File: src/rtl/ncu_sii_ingress.sv
// SII->NCU inbound receiver: credit-based grant, 4-beat capture with halfword parity,
// and a valid/ready packet FIFO toward the NCU core.
module ncu_sii_ingress #(
   parameter int unsigned FIFO_DEPTH = 4,
   parameter int unsigned REQ_CNT_W  = 3
) (
   input  logic         iol2clk,
   input  logic         rst_l,
   input  logic         sii_ncu_req,
   input  logic [31:0]  sii_ncu_data,
   input  logic [1:0]   sii_ncu_dparity,
   output logic         ncu_sii_gnt,
   output logic         pkt_vld,
   input  logic         pkt_rdy,
   output logic [127:0] pkt_data,
   output logic [2:0]   pkt_typ,
   output logic [3:0]   pkt_tag,
   output logic [8:0]   pkt_id,
   output logic         pkt_perr,
   output logic [7:0]   perr_cnt,
   output logic         req_ovf
);

   localparam int unsigned PTR_W = (FIFO_DEPTH > 1) ? $clog2(FIFO_DEPTH) : 1;
   localparam int unsigned CNT_W = PTR_W + 1;
   localparam int unsigned SUM_W = CNT_W + 1;
   localparam logic [REQ_CNT_W-1:0] PEND_MAX = '1;

   typedef enum logic [2:0] {IDLE, GNT, B0, B1, B2, B3} state_t;

   state_t                 state;
   logic [REQ_CNT_W-1:0]   pend;
   logic [PTR_W-1:0]       wr_ptr;
   logic [PTR_W-1:0]       rd_ptr;
   logic [CNT_W-1:0]       count;
   logic [127:0]           mem_data [FIFO_DEPTH];
   logic [FIFO_DEPTH-1:0]  mem_perr;
   logic [95:0]            asm_data;
   logic                   asm_perr;

   logic beat_err;
   logic inflight;
   logic space_ok;
   logic wr_en;
   logic full;
   logic push;
   logic pop;
   logic pkt_err;

   assign beat_err = (^sii_ncu_data[31:16] != sii_ncu_dparity[1]) |
                     (^sii_ncu_data[15:0]  != sii_ncu_dparity[0]);
   // Credit uses registered occupancy only; a same-cycle pop is not counted.
   assign inflight = (state != IDLE);
   assign space_ok = (SUM_W'(count) + SUM_W'(inflight)) < SUM_W'(FIFO_DEPTH);
   assign wr_en    = (state == B3);
   assign full     = (count == CNT_W'(FIFO_DEPTH));
   assign push     = wr_en && !full;
   assign pop      = pkt_vld && pkt_rdy;
   assign pkt_err  = asm_perr | beat_err;

   // Grant/beat sequencer; the grant flop mirrors entry into GNT.
   always_ff @(posedge iol2clk) begin
      if (!rst_l) begin
         state       <= IDLE;
         ncu_sii_gnt <= 1'b0;
      end else begin
         ncu_sii_gnt <= 1'b0;
         case (state)
            IDLE: begin
               if (((pend != '0) || sii_ncu_req) && space_ok) begin
                  state       <= GNT;
                  ncu_sii_gnt <= 1'b1;
               end
            end
            GNT:  state <= B0;
            B0:   state <= B1;
            B1:   state <= B2;
            B2:   state <= B3;
            B3: begin
               if ((pend != '0) && space_ok) begin
                  state       <= GNT;
                  ncu_sii_gnt <= 1'b1;
               end else begin
                  state <= IDLE;
               end
            end
            default: state <= IDLE;
         endcase
      end
   end

   // Outstanding request counter; a request at max is dropped and flagged.
   always_ff @(posedge iol2clk) begin
      if (!rst_l) begin
         pend    <= '0;
         req_ovf <= 1'b0;
      end else begin
         case ({sii_ncu_req, ncu_sii_gnt})
            2'b10: begin
               if (pend == PEND_MAX) req_ovf <= 1'b1;
               else                  pend    <= pend + REQ_CNT_W'(1);
            end
            2'b01:   pend <= pend - REQ_CNT_W'(1);
            default: pend <= pend;
         endcase
      end
   end

   // Beat assembly; beat3 goes straight into the FIFO write.
   always_ff @(posedge iol2clk) begin
      if (!rst_l) begin
         asm_data <= '0;
         asm_perr <= 1'b0;
      end else begin
         case (state)
            B0: begin
               asm_data[31:0] <= sii_ncu_data;
               asm_perr       <= beat_err;
            end
            B1: begin
               asm_data[63:32] <= sii_ncu_data;
               asm_perr        <= asm_perr | beat_err;
            end
            B2: begin
               asm_data[95:64] <= sii_ncu_data;
               asm_perr        <= asm_perr | beat_err;
            end
            default: ;
         endcase
      end
   end

   // Packet FIFO storage and pointers.
   always_ff @(posedge iol2clk) begin
      if (!rst_l) begin
         for (int unsigned i = 0; i < FIFO_DEPTH; i++) mem_data[i] <= '0;
         mem_perr <= '0;
         wr_ptr   <= '0;
         rd_ptr   <= '0;
         count    <= '0;
      end else begin
         if (push) begin
            mem_data[wr_ptr] <= {sii_ncu_data, asm_data};
            mem_perr[wr_ptr] <= pkt_err;
            wr_ptr           <= wr_ptr + PTR_W'(1);
         end
         if (pop) rd_ptr <= rd_ptr + PTR_W'(1);
         case ({push, pop})
            2'b10:   count <= count + CNT_W'(1);
            2'b01:   count <= count - CNT_W'(1);
            default: count <= count;
         endcase
      end
   end

   always_ff @(posedge iol2clk) begin
      if (!rst_l) begin
         perr_cnt <= '0;
      end else if (push && pkt_err && (perr_cnt != 8'hFF)) begin
         perr_cnt <= perr_cnt + 8'(1);
      end
   end

   assign pkt_vld  = (count != '0);
   assign pkt_data = mem_data[rd_ptr];
   assign pkt_perr = mem_perr[rd_ptr];
   assign pkt_typ  = pkt_data[15:13];
   assign pkt_tag  = pkt_data[12:9];
   assign pkt_id   = pkt_data[8:0];

   a_no_write_when_full: assert property (@(posedge iol2clk) disable iff (!rst_l) !(wr_en && full));

endmodule

File: config.mk
export PLATFORM = ihp-sg13g2
export DESIGN_NAME = ncu_sii_ingress
export DESIGN_NICKNAME = d
export VERILOG_FILES = /design/src/rtl/ncu_sii_ingress.sv
export SDC_FILE = /design/constraint.sdc
export NUM_CORES = 1
export LEC_CHECK = 0
export BUFFER_PORTS_ARGS = -buffer_cell sg13g2_buf_4
export CAP_MARGIN = 20
export CORE_MARGIN = 20
export CORE_UTILIZATION = 40
export CTS_CLUSTER_DIAMETER = 50
export DETAILED_ROUTE_END_ITERATION = 7
export GPL_TIMING_DRIVEN = 0
export PLACE_DENSITY = 0.69
export SLEW_MARGIN = 0
export SYNTH_ARGS = -nofsm -noshare
export SYNTH_HDL_FRONTEND = slang
export SYNTH_SLANG_ARGS = --single-unit
File: constraint.sdc
create_clock -name iol2clk -period 3.2 [get_ports iol2clk]
set_input_delay 0 -clock iol2clk [delete_from_list [all_inputs] [get_ports iol2clk]]
set_output_delay 0 -clock iol2clk [all_outputs]
set_load 0.02 [all_outputs]
---- Word-level counts from Yosys, hierarchy flattened ----
Memories as Yosys holds them, arrays and structs flattened. A register that Yosys moved wholly into a read port is not among the register bits.
Cells that the tools add are included.
operators by class
  mux-type cells .......................... 24
  add/subtract/negate cells ............... 8
  $lt $le $gt $ge ......................... 4
  equal/unequal tests ..................... 16
  reductions and logical operators ........ 22
  $mul .................................... 0
  div/mod/pow operators ................... 0
  shift-type cells ........................ 0
  bitwise logic cells ..................... 2
operator list
  cell                                                                  number
  128-bit 2-to-1 mux                                                    1
  128-bit OR reduction                                                  1
  16-bit XOR reduction                                                  2
  3-bit case mux with 6 select lines                                    1
  3-bit == test, second input constant                                  4
  3-bit case mux with 2 select lines                                    2
  1-bit 2-to-1 mux                                                      10
  3-bit nonzero test                                                    3
  8-bit by 1-bit adder with 8-bit output, second input constant         1
  8-bit inequality test, second input constant                          1
  1-bit logical AND                                                     7
  3-bit by 1-bit adder with 3-bit output, second input constant         2
  3-bit by 2-bit == test with 1-bit output, second input constant       2
  2-bit by 3-bit < comparator with 1-bit output, second input constant  2
  2-bit 2-to-1 mux                                                      3
  3-bit 2-to-1 mux                                                      2
  2-bit nonzero test                                                    3
  3-bit by 1-bit subtractor with 3-bit output, second input constant    2
  2-bit by 1-bit adder with 2-bit output, second input constant         2
  3-bit by 1-bit adder with 4-bit output                                1
  4-bit bitwise mux                                                     1
  2-bit by 1-bit == test with 1-bit output, second input constant       2
  2-bit == test, second input constant                                  2
  4-bit by 3-bit < comparator with 1-bit output, second input constant  1
  other kinds (13)                                                      18
storage, ports and cells
  register bits ........................... 124
  input bits .............................. 38
  memory bits (writable) .................. 512
  bits in latches ......................... 0
  memory bits (read-only) ................. 0
  memories kept ........................... 1
  word-level logic and storage cells ...... 90
memory list
  name      depth  width  read ports  clocked after memory_dff  write ports  RTL line  RTL
  mem_data  4      128    1           1                         4            36        logic [127:0] mem_data [FIFO_DEPTH];

---- Logic depth before layout (Yosys ltp) ----
Gate-level depths: netlist of run 1.
  depth after elaboration ................. 8
  gate-level depth with buffers ........... 11
  depth with buffers taken out ............ 8

---- Worst setup path before layout of run 1 ----
Ideal clock, no wire load.
  kind .................................... flip-flop to flip-flop
  from .................................... register perr_cnt[0]
  to ...................................... register perr_cnt[2]
  slack ................................... 1.898 ns
  cell stages (with the launch flop) ...... 11
  arrival time ............................ 1.177 ns
  library setup time ...................... 0.125 ns
  clock period less this slack ............ 1.302 ns
  path through ............................ dfrbpq_1 > buf_2 > and3_1 > and3_1 > and2_1 > buf_1 > nand3_1 > buf_8 > nand4_1 > or3_2 > a21oi_2
on the way
  word-level cells in the longest chain between the ends .. 2
  elaborated cells between the ends (all ways) .. 3
ends and longest elaborated chain
  item                                                                            RTL line  RTL
  from (decl)                                                                     20        output logic [7:0] perr_cnt,
  from (signal assigned)                                                          160       perr_cnt <= perr_cnt + 8'(1);
  branches (longest 2 deep; another with 8-bit by 1-bit adder with 8-bit output)  -
Parallel ways; which one is timed is not known.
A chain may end at the register's enable or synchronous reset.

==> results of run 1 <==
[synthesized netlist by cell type, types with 3 or more instances]
cell type | instances | area (µm²)
a21oi_1 | 493 | 4470
a21oi_2 | 6 | 87.1
a22oi_1 | 128 | 1390
and2_1 | 6 | 54.4
and3_1 | 3 | 38.1
buf_1 | 227 | 1650
buf_16 | 7 | 318
buf_2 | 91 | 826
buf_4 | 36 | 523
buf_8 | 53 | 1250
dfrbpq_1 | 638 | 31300
inv_1 | 133 | 724
mux4_1 | 129 | 4920
nand2_1 | 748 | 5430
nand2b_1 | 42 | 381
nand3_1 | 201 | 1820
nand3b_1 | 4 | 50.8
nand4_1 | 5 | 54.4
nor2_1 | 12 | 87.1
nor2b_1 | 8 | 72.6
nor3_1 | 5 | 45.4
o21ai_1 | 22 | 200
or3_2 | 6 | 87.1
xnor2_1 | 33 | 479
xor2_1 | 6 | 87.1
[metrics by stage]
step                hold slack [ns]  instance area [µm²]  utilization, %
floorplan                     0.172                61100               -
global placement              0.207                63400            45.6
detailed placement            0.209                65100            46.9
CTS                           0.184                72700            52.3
global route                  0.192                72700            52.3
finish                        0.266                72700            52.3
[final timing paths]
| kind | cells after the start | endpoint | slack, ns | start |
|---|---|---|---|---|
| worst max-delay path | 15 | mem_data[2][110] | 0.40 | state[1] |
| worst min-delay path | 4 | mem_data[2][119] | 0.27 | sii_ncu_data[23] |
| worst max register to register | 15 | mem_data[2][110] | 0.40 | state[1] |
| worst min register to register | 2 | mem_data[0][28] | 0.29 | mem_data[0][28] |
[cells by family (layout without fill, tap and decap cells)]
group / count (synthesis) / count (layout) / share of synthesized area, %
and+or+nand+nor: 1048 / 1048 / 14.6
AOI/OAI and AO/OA: 650 / 650 / 10.9
DFF: 638 / 638 / 55.4
buffers and inverters: 547 / 1191 / 9.37
muxes: 130 / 130 / 8.74
xor gates and xnor gates: 39 / 39 / 1.00
other: 1 / 638 / 0.0129
[repair_timing]
| item | 4_1_cts | 5_1_grt |
|---|---|---|
| setup buffers | 0 | 0 |
| endpoints found under the hold margin | 221 | 0 |
| hold buffers | 35 | 0 |
| endpoints found under the setup margin | 0 | 0 |
[per-layer routing]
| layer | vias to the layer above | global-route usage [%] |
|---|---|---|
| Metal2 | 12000 | 25.4 |
| Metal5 | - | 0 |
| Metal3 | 819 | 17.5 |
| Metal4 | 29 | 0.424 |
| Metal1 | 12800 | - |
[registers in the layout, indices dropped and copies added (netlist names), named ones only]
| signal | flops |
|---|---|
| perr_cnt | 8 |
| asm_perr | 1 |
| mem_data | 512 |
| count | 3 |
| pend | 3 |
| mem_perr | 4 |
| req_ovf | 1 |
| asm_data | 96 |
| ncu_sii_gnt | 1 |
| state | 3 |
| rd_ptr | 2 |
| wr_ptr | 2 |
[power breakdown]
part | internal (mW) | switching, mW
registers | 11.0 | 0.0250
logic | 1.66 | 1.18
clock network | 6.65 | 2.96
[layout make-up]
| cell class | instances | area (µm²) | area share (%) |
|---|---|---|---|
| multi-input combinational | 1867 | 19900 | 27.4 |
| clock inverter | 55 | 405 | 0.556 |
| tie | 638 | 4630 | 6.37 |
| clock buffer | 152 | 6590 | 9.06 |
| inverter | 133 | 724 | 0.996 |
| buffer | 414 | 4560 | 6.28 |
| sequential | 638 | 31300 | 43.0 |
| timing repair buffer | 437 | 4660 | 6.41 |
[worst min-delay path, cell delays in order]
cell	delay [ns]
dlygate4sd3_1	0.38
buf_8	0.11
nand2_1	0.04
a21oi_1	0.05
==> impl_metrics.tcl, run 1 <==
set metrics [dict create \
    status "finished, violations left" \
    violations "fanout limit" \
    metal2Wirelength_um 71500 \
    crit_chain "buf_4 -> buf_1 -> nand3b_1 -> a21oi_2 -> buf_8 -> buf_1 -> nor2b_2 -> and2_1 -> buf_2 -> buf_8 -> buf_1 -> buf_8 -> buf_1 -> nand2_1 -> a21oi_1" \
    drt-total-wl_um 143000 \
    power_density_nw_per_um2 323 \
    cts.path.max_buffers 3 \
    skew_ns 0.0158 \
    drt-pass1-iter-count 5 \
    pin_count 194 \
    mostFrequentLayoutCell "nand2_1" \
    crit_family "buffers and inverters" \
    wl_per_cell_um 33.1 \
    max_freq_mhz 357 \
    die_x_um 416 \
    syn_inst 3053 \
    critPathCaptureType "register" \
    path_buf_inv 9 \
    numCtsBuffers 124 \
    fin_cells 4334 \
    drive_above_1_share_pct 12.7 \
    wl_metal4_um 6400 \
    drv_fanout 1 \
    timing.setup.tns_ns 0 \
    final_cell_mix "nand2_1 (748), dfrbpq_1 (638), tiehi (638)" \
    htreeDepth 4 \
    ys.flop_type "dfrbpq_1" \
    fin_total_pwr_mw 23.5 \
    gp_congestion 0.499 \
    avgSynthCellArea_um2 18.5 \
    tightest_slew_ns 0.651 \
    antenna_found_initial 0 \
    slew_headroom_pct 74.0 \
    final-hold-violation-count 0 \
    clk_latency_ns 0.37 \
    fp.coreArea_um2 139000 \
    yosys_register_bits 638 \
    clkSlewWorstSetupHoldPaths_ns 0.03 \
    die-area_um2 173000 \
    drv_slew 0 \
    fin_crit_ns 2.80 \
    synth_area_um2 56400 \
    portBuffers 161 \
    arrival_ns 3.03 \
    grt_util_all_layers_pct 10.7 \
    ys_seq_area_share_pct 55.4 \
    cp_data_required_time_ns 3.42 \
    dpl_worst_slack_ns 0.442 \
    dp_hpwl_um 108000 \
    setup_slack_ns 0.396 \
    wl_metal3_um 65100 \
    path_class "register to register" \
    cts_sinks 638 \
    cts_tree "built" \
    crit_slowest_cell "buf_1" \
    setup_violations 0 \
    period_share_pct 87.6 \
    ys_warn_count 1 \
    grt_pass1_wl_um 208000 \
    max-vdd-ir-drop_mv 10.1 \
    fin_nets 4291 \
    grt_overflow 0 \
    rsz0062_at_grt "no" \
    die_y_um 416 \
    critPathMaxFanout 8 \
    synth_cell_types 33 \
    core.rowCount 98 \
    drt-vias-per-instance 5.90 \
    ant_nets 0 \
    hp-class "input pin to register" \
    drv_cap 0 \
    cp-start-kind "register" \
    fill_cells 7478 \
    top_layer "Metal5" \
    post_cts_resized 0 \
    vias 25600 \
    cts-root-buf "buf_16" \
    syn_to_final_growth_pct 28.8 \
    n_tap_cell 0 \
    dpl.cell_count 4092 \
    grt_start_max_net_pins 17 \
    p_leak_nw 4640 \
    grt_pass1_vias 25800 \
    path_common_cell "buf_1" \
    drc 0 \
    num_antenna_cells 0 \
    cpPeakStageDelay_ns 0.50 \
    dr.first_iter.drc_count 1461 \
    start_util_pct 40.6 \
]
(Power assumes the default switching activity.)
==> run 2: changes to the inputs <==
--- a/config.mk
+++ b/config.mk
@@ -5,6 +5,7 @@
 export SDC_FILE = /design/constraint.sdc
 export NUM_CORES = 1
 export LEC_CHECK = 0
+export ABC_AREA = 1
 export BUFFER_PORTS_ARGS = -buffer_cell sg13g2_buf_4
 export CAP_MARGIN = 20
 export CORE_MARGIN = 20
==> impl_metrics.tcl, run 2 <==
set metrics [dict create \
    tightest_slew_ns 0.603 \
    mostFrequentLayoutCell "nand2_1" \
    core.rowCount 97 \
    gp_congestion 0.512 \
    post_cts_resized 0 \
    ys_seq_area_share_pct 57.2 \
    numCtsBuffers 123 \
    vias 26900 \
    period_share_pct 85.8 \
    ys_warn_count 1 \
    hold_slack_ns 0.265 \
    cts_sinks 638 \
    cp-endpoint "mem_data[0][100]" \
    reg_top3 "mem_data x512, asm_data x96, perr_cnt x8" \
    synth-xor-area-share_pct 0.823 \
    antenna_found_initial 0 \
    synth_top_area_share_pct 57.2 \
    ys.flop_type "dfrbpq_1" \
    die_y_um 410 \
    max_freq_mhz 364 \
    min_from "sii_ncu_dparity[1]" \
    grt_overflow 0 \
    cts.path.max_buffers 3 \
    wl_per_cell_um 31.5 \
    num_antenna_cells 0 \
    yosysMostFrequentCell "nand2_1" \
    slew_headroom_pct 76.0 \
    syn_inst 3400 \
    fin_crit_ns 2.75 \
    portBuffers 160 \
    cpPeakStageDelay_ns 0.38 \
    dr.first_iter.drc_count 1827 \
    cts_tree "built" \
    die_x_um 410 \
    n_tap_cell 0 \
    drv_slew 0 \
    grt_start_max_net_pins 17 \
    p_leak_nw 4480 \
    r2r_end "mem_data[0][100]" \
    cp-start-kind "register" \
    hold_depth 8 \
    status "finished, violations left" \
    synth_area_um2 54700 \
    pin_count 194 \
    post-cts-setup-buffers 0 \
    crit_chain "buf_8 -> nand3b_1 -> a21oi_2 -> inv_4 -> nor2_2 -> buf_8 -> buf_1 -> inv_8 -> buf_8 -> buf_1 -> buf_8 -> buf_1 -> nor2_1 -> inv_1 -> o21ai_1" \
    synth.area.top_cells "dfrbpq_1 (57%), nand2_1 (11%), o21ai_1 (10%)" \
    ff2ff_path_depth 15 \
    fill_cells 7563 \
    max-vdd-ir-drop_mv 19.5 \
    fin_nets 4637 \
    htreeDepth 4 \
    yosys_register_bits 638 \
    netlist_top_cells_count "nand2_1 (837), dfrbpq_1 (638), o21ai_1 (615), a21oi_1 (378), inv_1 (270)" \
    grt_pass1_wl_um 212000 \
    drt-total-wl_um 147000 \
    cts-root-buf "buf_16" \
    clkSlewWorstSetupHoldPaths_ns 0.02 \
    top_register "mem_data" \
    reg2reg_slack_ns 0.45 \
    path_class "register to register" \
    largest_reg_flops 512 \
    crit_family "buffers and inverters" \
    ant_nets 0 \
    dp_hpwl_um 113000 \
    final_cell_mix "nand2_1 (837), dfrbpq_1 (638), tiehi (638)" \
    clk_latency_ns 0.36 \
    skew_ns 0.0171 \
    violations "fanout limit" \
    top_layer "Metal5" \
    arrival_ns 2.96 \
    grt_pass1_vias 26800 \
    drt-pass1-iter-count 5 \
    synth_top_area_cell "dfrbpq_1" \
    synth_cell_types 30 \
    grt_util_all_layers_pct 11.2 \
    drive_above_1_share_pct 10.9 \
    start_util_pct 40.4 \
    fp.coreArea_um2 135000 \
    avgSynthCellArea_um2 16.1 \
    timing.setup.tns_ns 0 \
    synth_compound_area_share_pct 19.1 \
    die-area_um2 168000 \
    hp-class "input pin to register" \
    drc 0 \
    synthMuxAreaShare_pct 0.0332 \
    metal2Wirelength_um 70600 \
    power_density_nw_per_um2 313 \
    critPathCaptureType "register" \
    crit_slowest_cell "buf_1" \
    path_depth 15 \
    rsz0062_at_grt "no" \
    wl_metal3_um 67500 \
    final-hold-violation-count 0 \
    path_buf_inv 10 \
    synth_comb_area_leader "compound AO/OA/AOI/OAI gates" \
    crit_start "state[2]" \
    drv_fanout 1 \
    wl_metal4_um 8480 \
    drt-vias-per-instance 5.76 \
    synthSimpleGateAreaFrac_pct 13.7 \
    r2r-start "state[2]" \
    syn_to_final_growth_pct 29.7 \
    setup_violations 0 \
    cp_data_required_time_ns 3.41 \
    critPathMaxFanout 8 \
    drv_cap 0 \
    path_common_cell "buf_8" \
]
## run 2: cell types whose count changed in the layout (fill, tap and decap cells not counted), sizes merged, moves of 9 or more
cell,change
a21oi,-119
nand3,-190
o21ai,+593
inv,+137
mux4,-129
nand2,+94
xnor2,-9
buf,-100
nand2b,-40
nor2,+132
## run 2: final cells by class
| class | count | area, µm² | area share (%) |
|---|---|---|---|
| Sequential cell | 638 | 31300 | 44.1 |
| Inverter | 278 | 1550 | 2.18 |
| Clock buffer | 156 | 6620 | 9.34 |
| Clock inverter | 47 | 334 | 0.471 |
| Tie cell | 638 | 4630 | 6.53 |
| Buffer | 310 | 3450 | 4.86 |
| Multi-Input combinational cell | 2173 | 18400 | 26.0 |
| Timing Repair Buffer | 437 | 4650 | 6.56 |
## run 2: routing by layer
metal / global-route usage (%) / vias to the layer above
Metal5: 0.150 / -
Metal2: 26.2 / 12400
Metal1: - / 13500
Metal4: 0.552 / 38
Metal3: 18.8 / 968
## run 2: worst min-delay path: stages
cell	delay (ns)
buf_4	0.07
xnor2_1	0.07
xnor2_1	0.09
xnor2_1	0.09
xnor2_1	0.11
nand2_1	0.07
nand2_1	0.04
a21oi_1	0.05
## run 2: cells by family (layout without fill, tap and decap cells)
family / after synthesis / after routing
AOI/OAI and AO/OA: 1124 / 1124
buffers and inverters: 588 / 1228
and+or+nand+nor: 1017 / 1017
muxes: 1 / 1
xor gates and xnor gates: 31 / 31
DFF: 638 / 638
other: 1 / 638
## run 2: report_power, final
part | switching [mW] | total (mW) | internal, mW
registers | 0.0352 | 11.1 | 11.1
logic | 1.16 | 1.55 | 0.390
clock network | 2.90 | 9.56 | 6.66
## run 2: worst min-delay path by stage
stage	end	slack, ns
after global routing	asm_data[28]	0.21
final	asm_perr	0.26
after detailed placement	mem_data[3][109]	0.25
after CTS	asm_perr	0.21
after floorplan	count[2]	0.19
after global placement	mem_data[1][109]	0.24
## run 2: metrics by stage
| step | power, mW | util [%] | worst slack [ns] | area, µm² | instances |
|---|---|---|---|---|---|
| 5_1_grt | 22.7 | 52.4 | 0.244 | 70900 | 4677 |
| 4_1_cts | 22.2 | 52.4 | 0.401 | 70900 | 4677 |
| 3_5_place_dp | 12.6 | 46.8 | 0.416 | 63400 | 4439 |
| 3_3_place_gp | 12.5 | 45.5 | 1.34 | 61600 | 4197 |
| 6_report | 22.2 | 52.4 | 0.454 | 70900 | 4677 |
| 2_1_floorplan | 12.0 | - | 1.95 | 59300 | 4037 |
## run 2: timing repair
item,CTS,global route
endpoints found under the hold margin,191,0
hold buffers,35,0
endpoints found under the setup margin,0,0
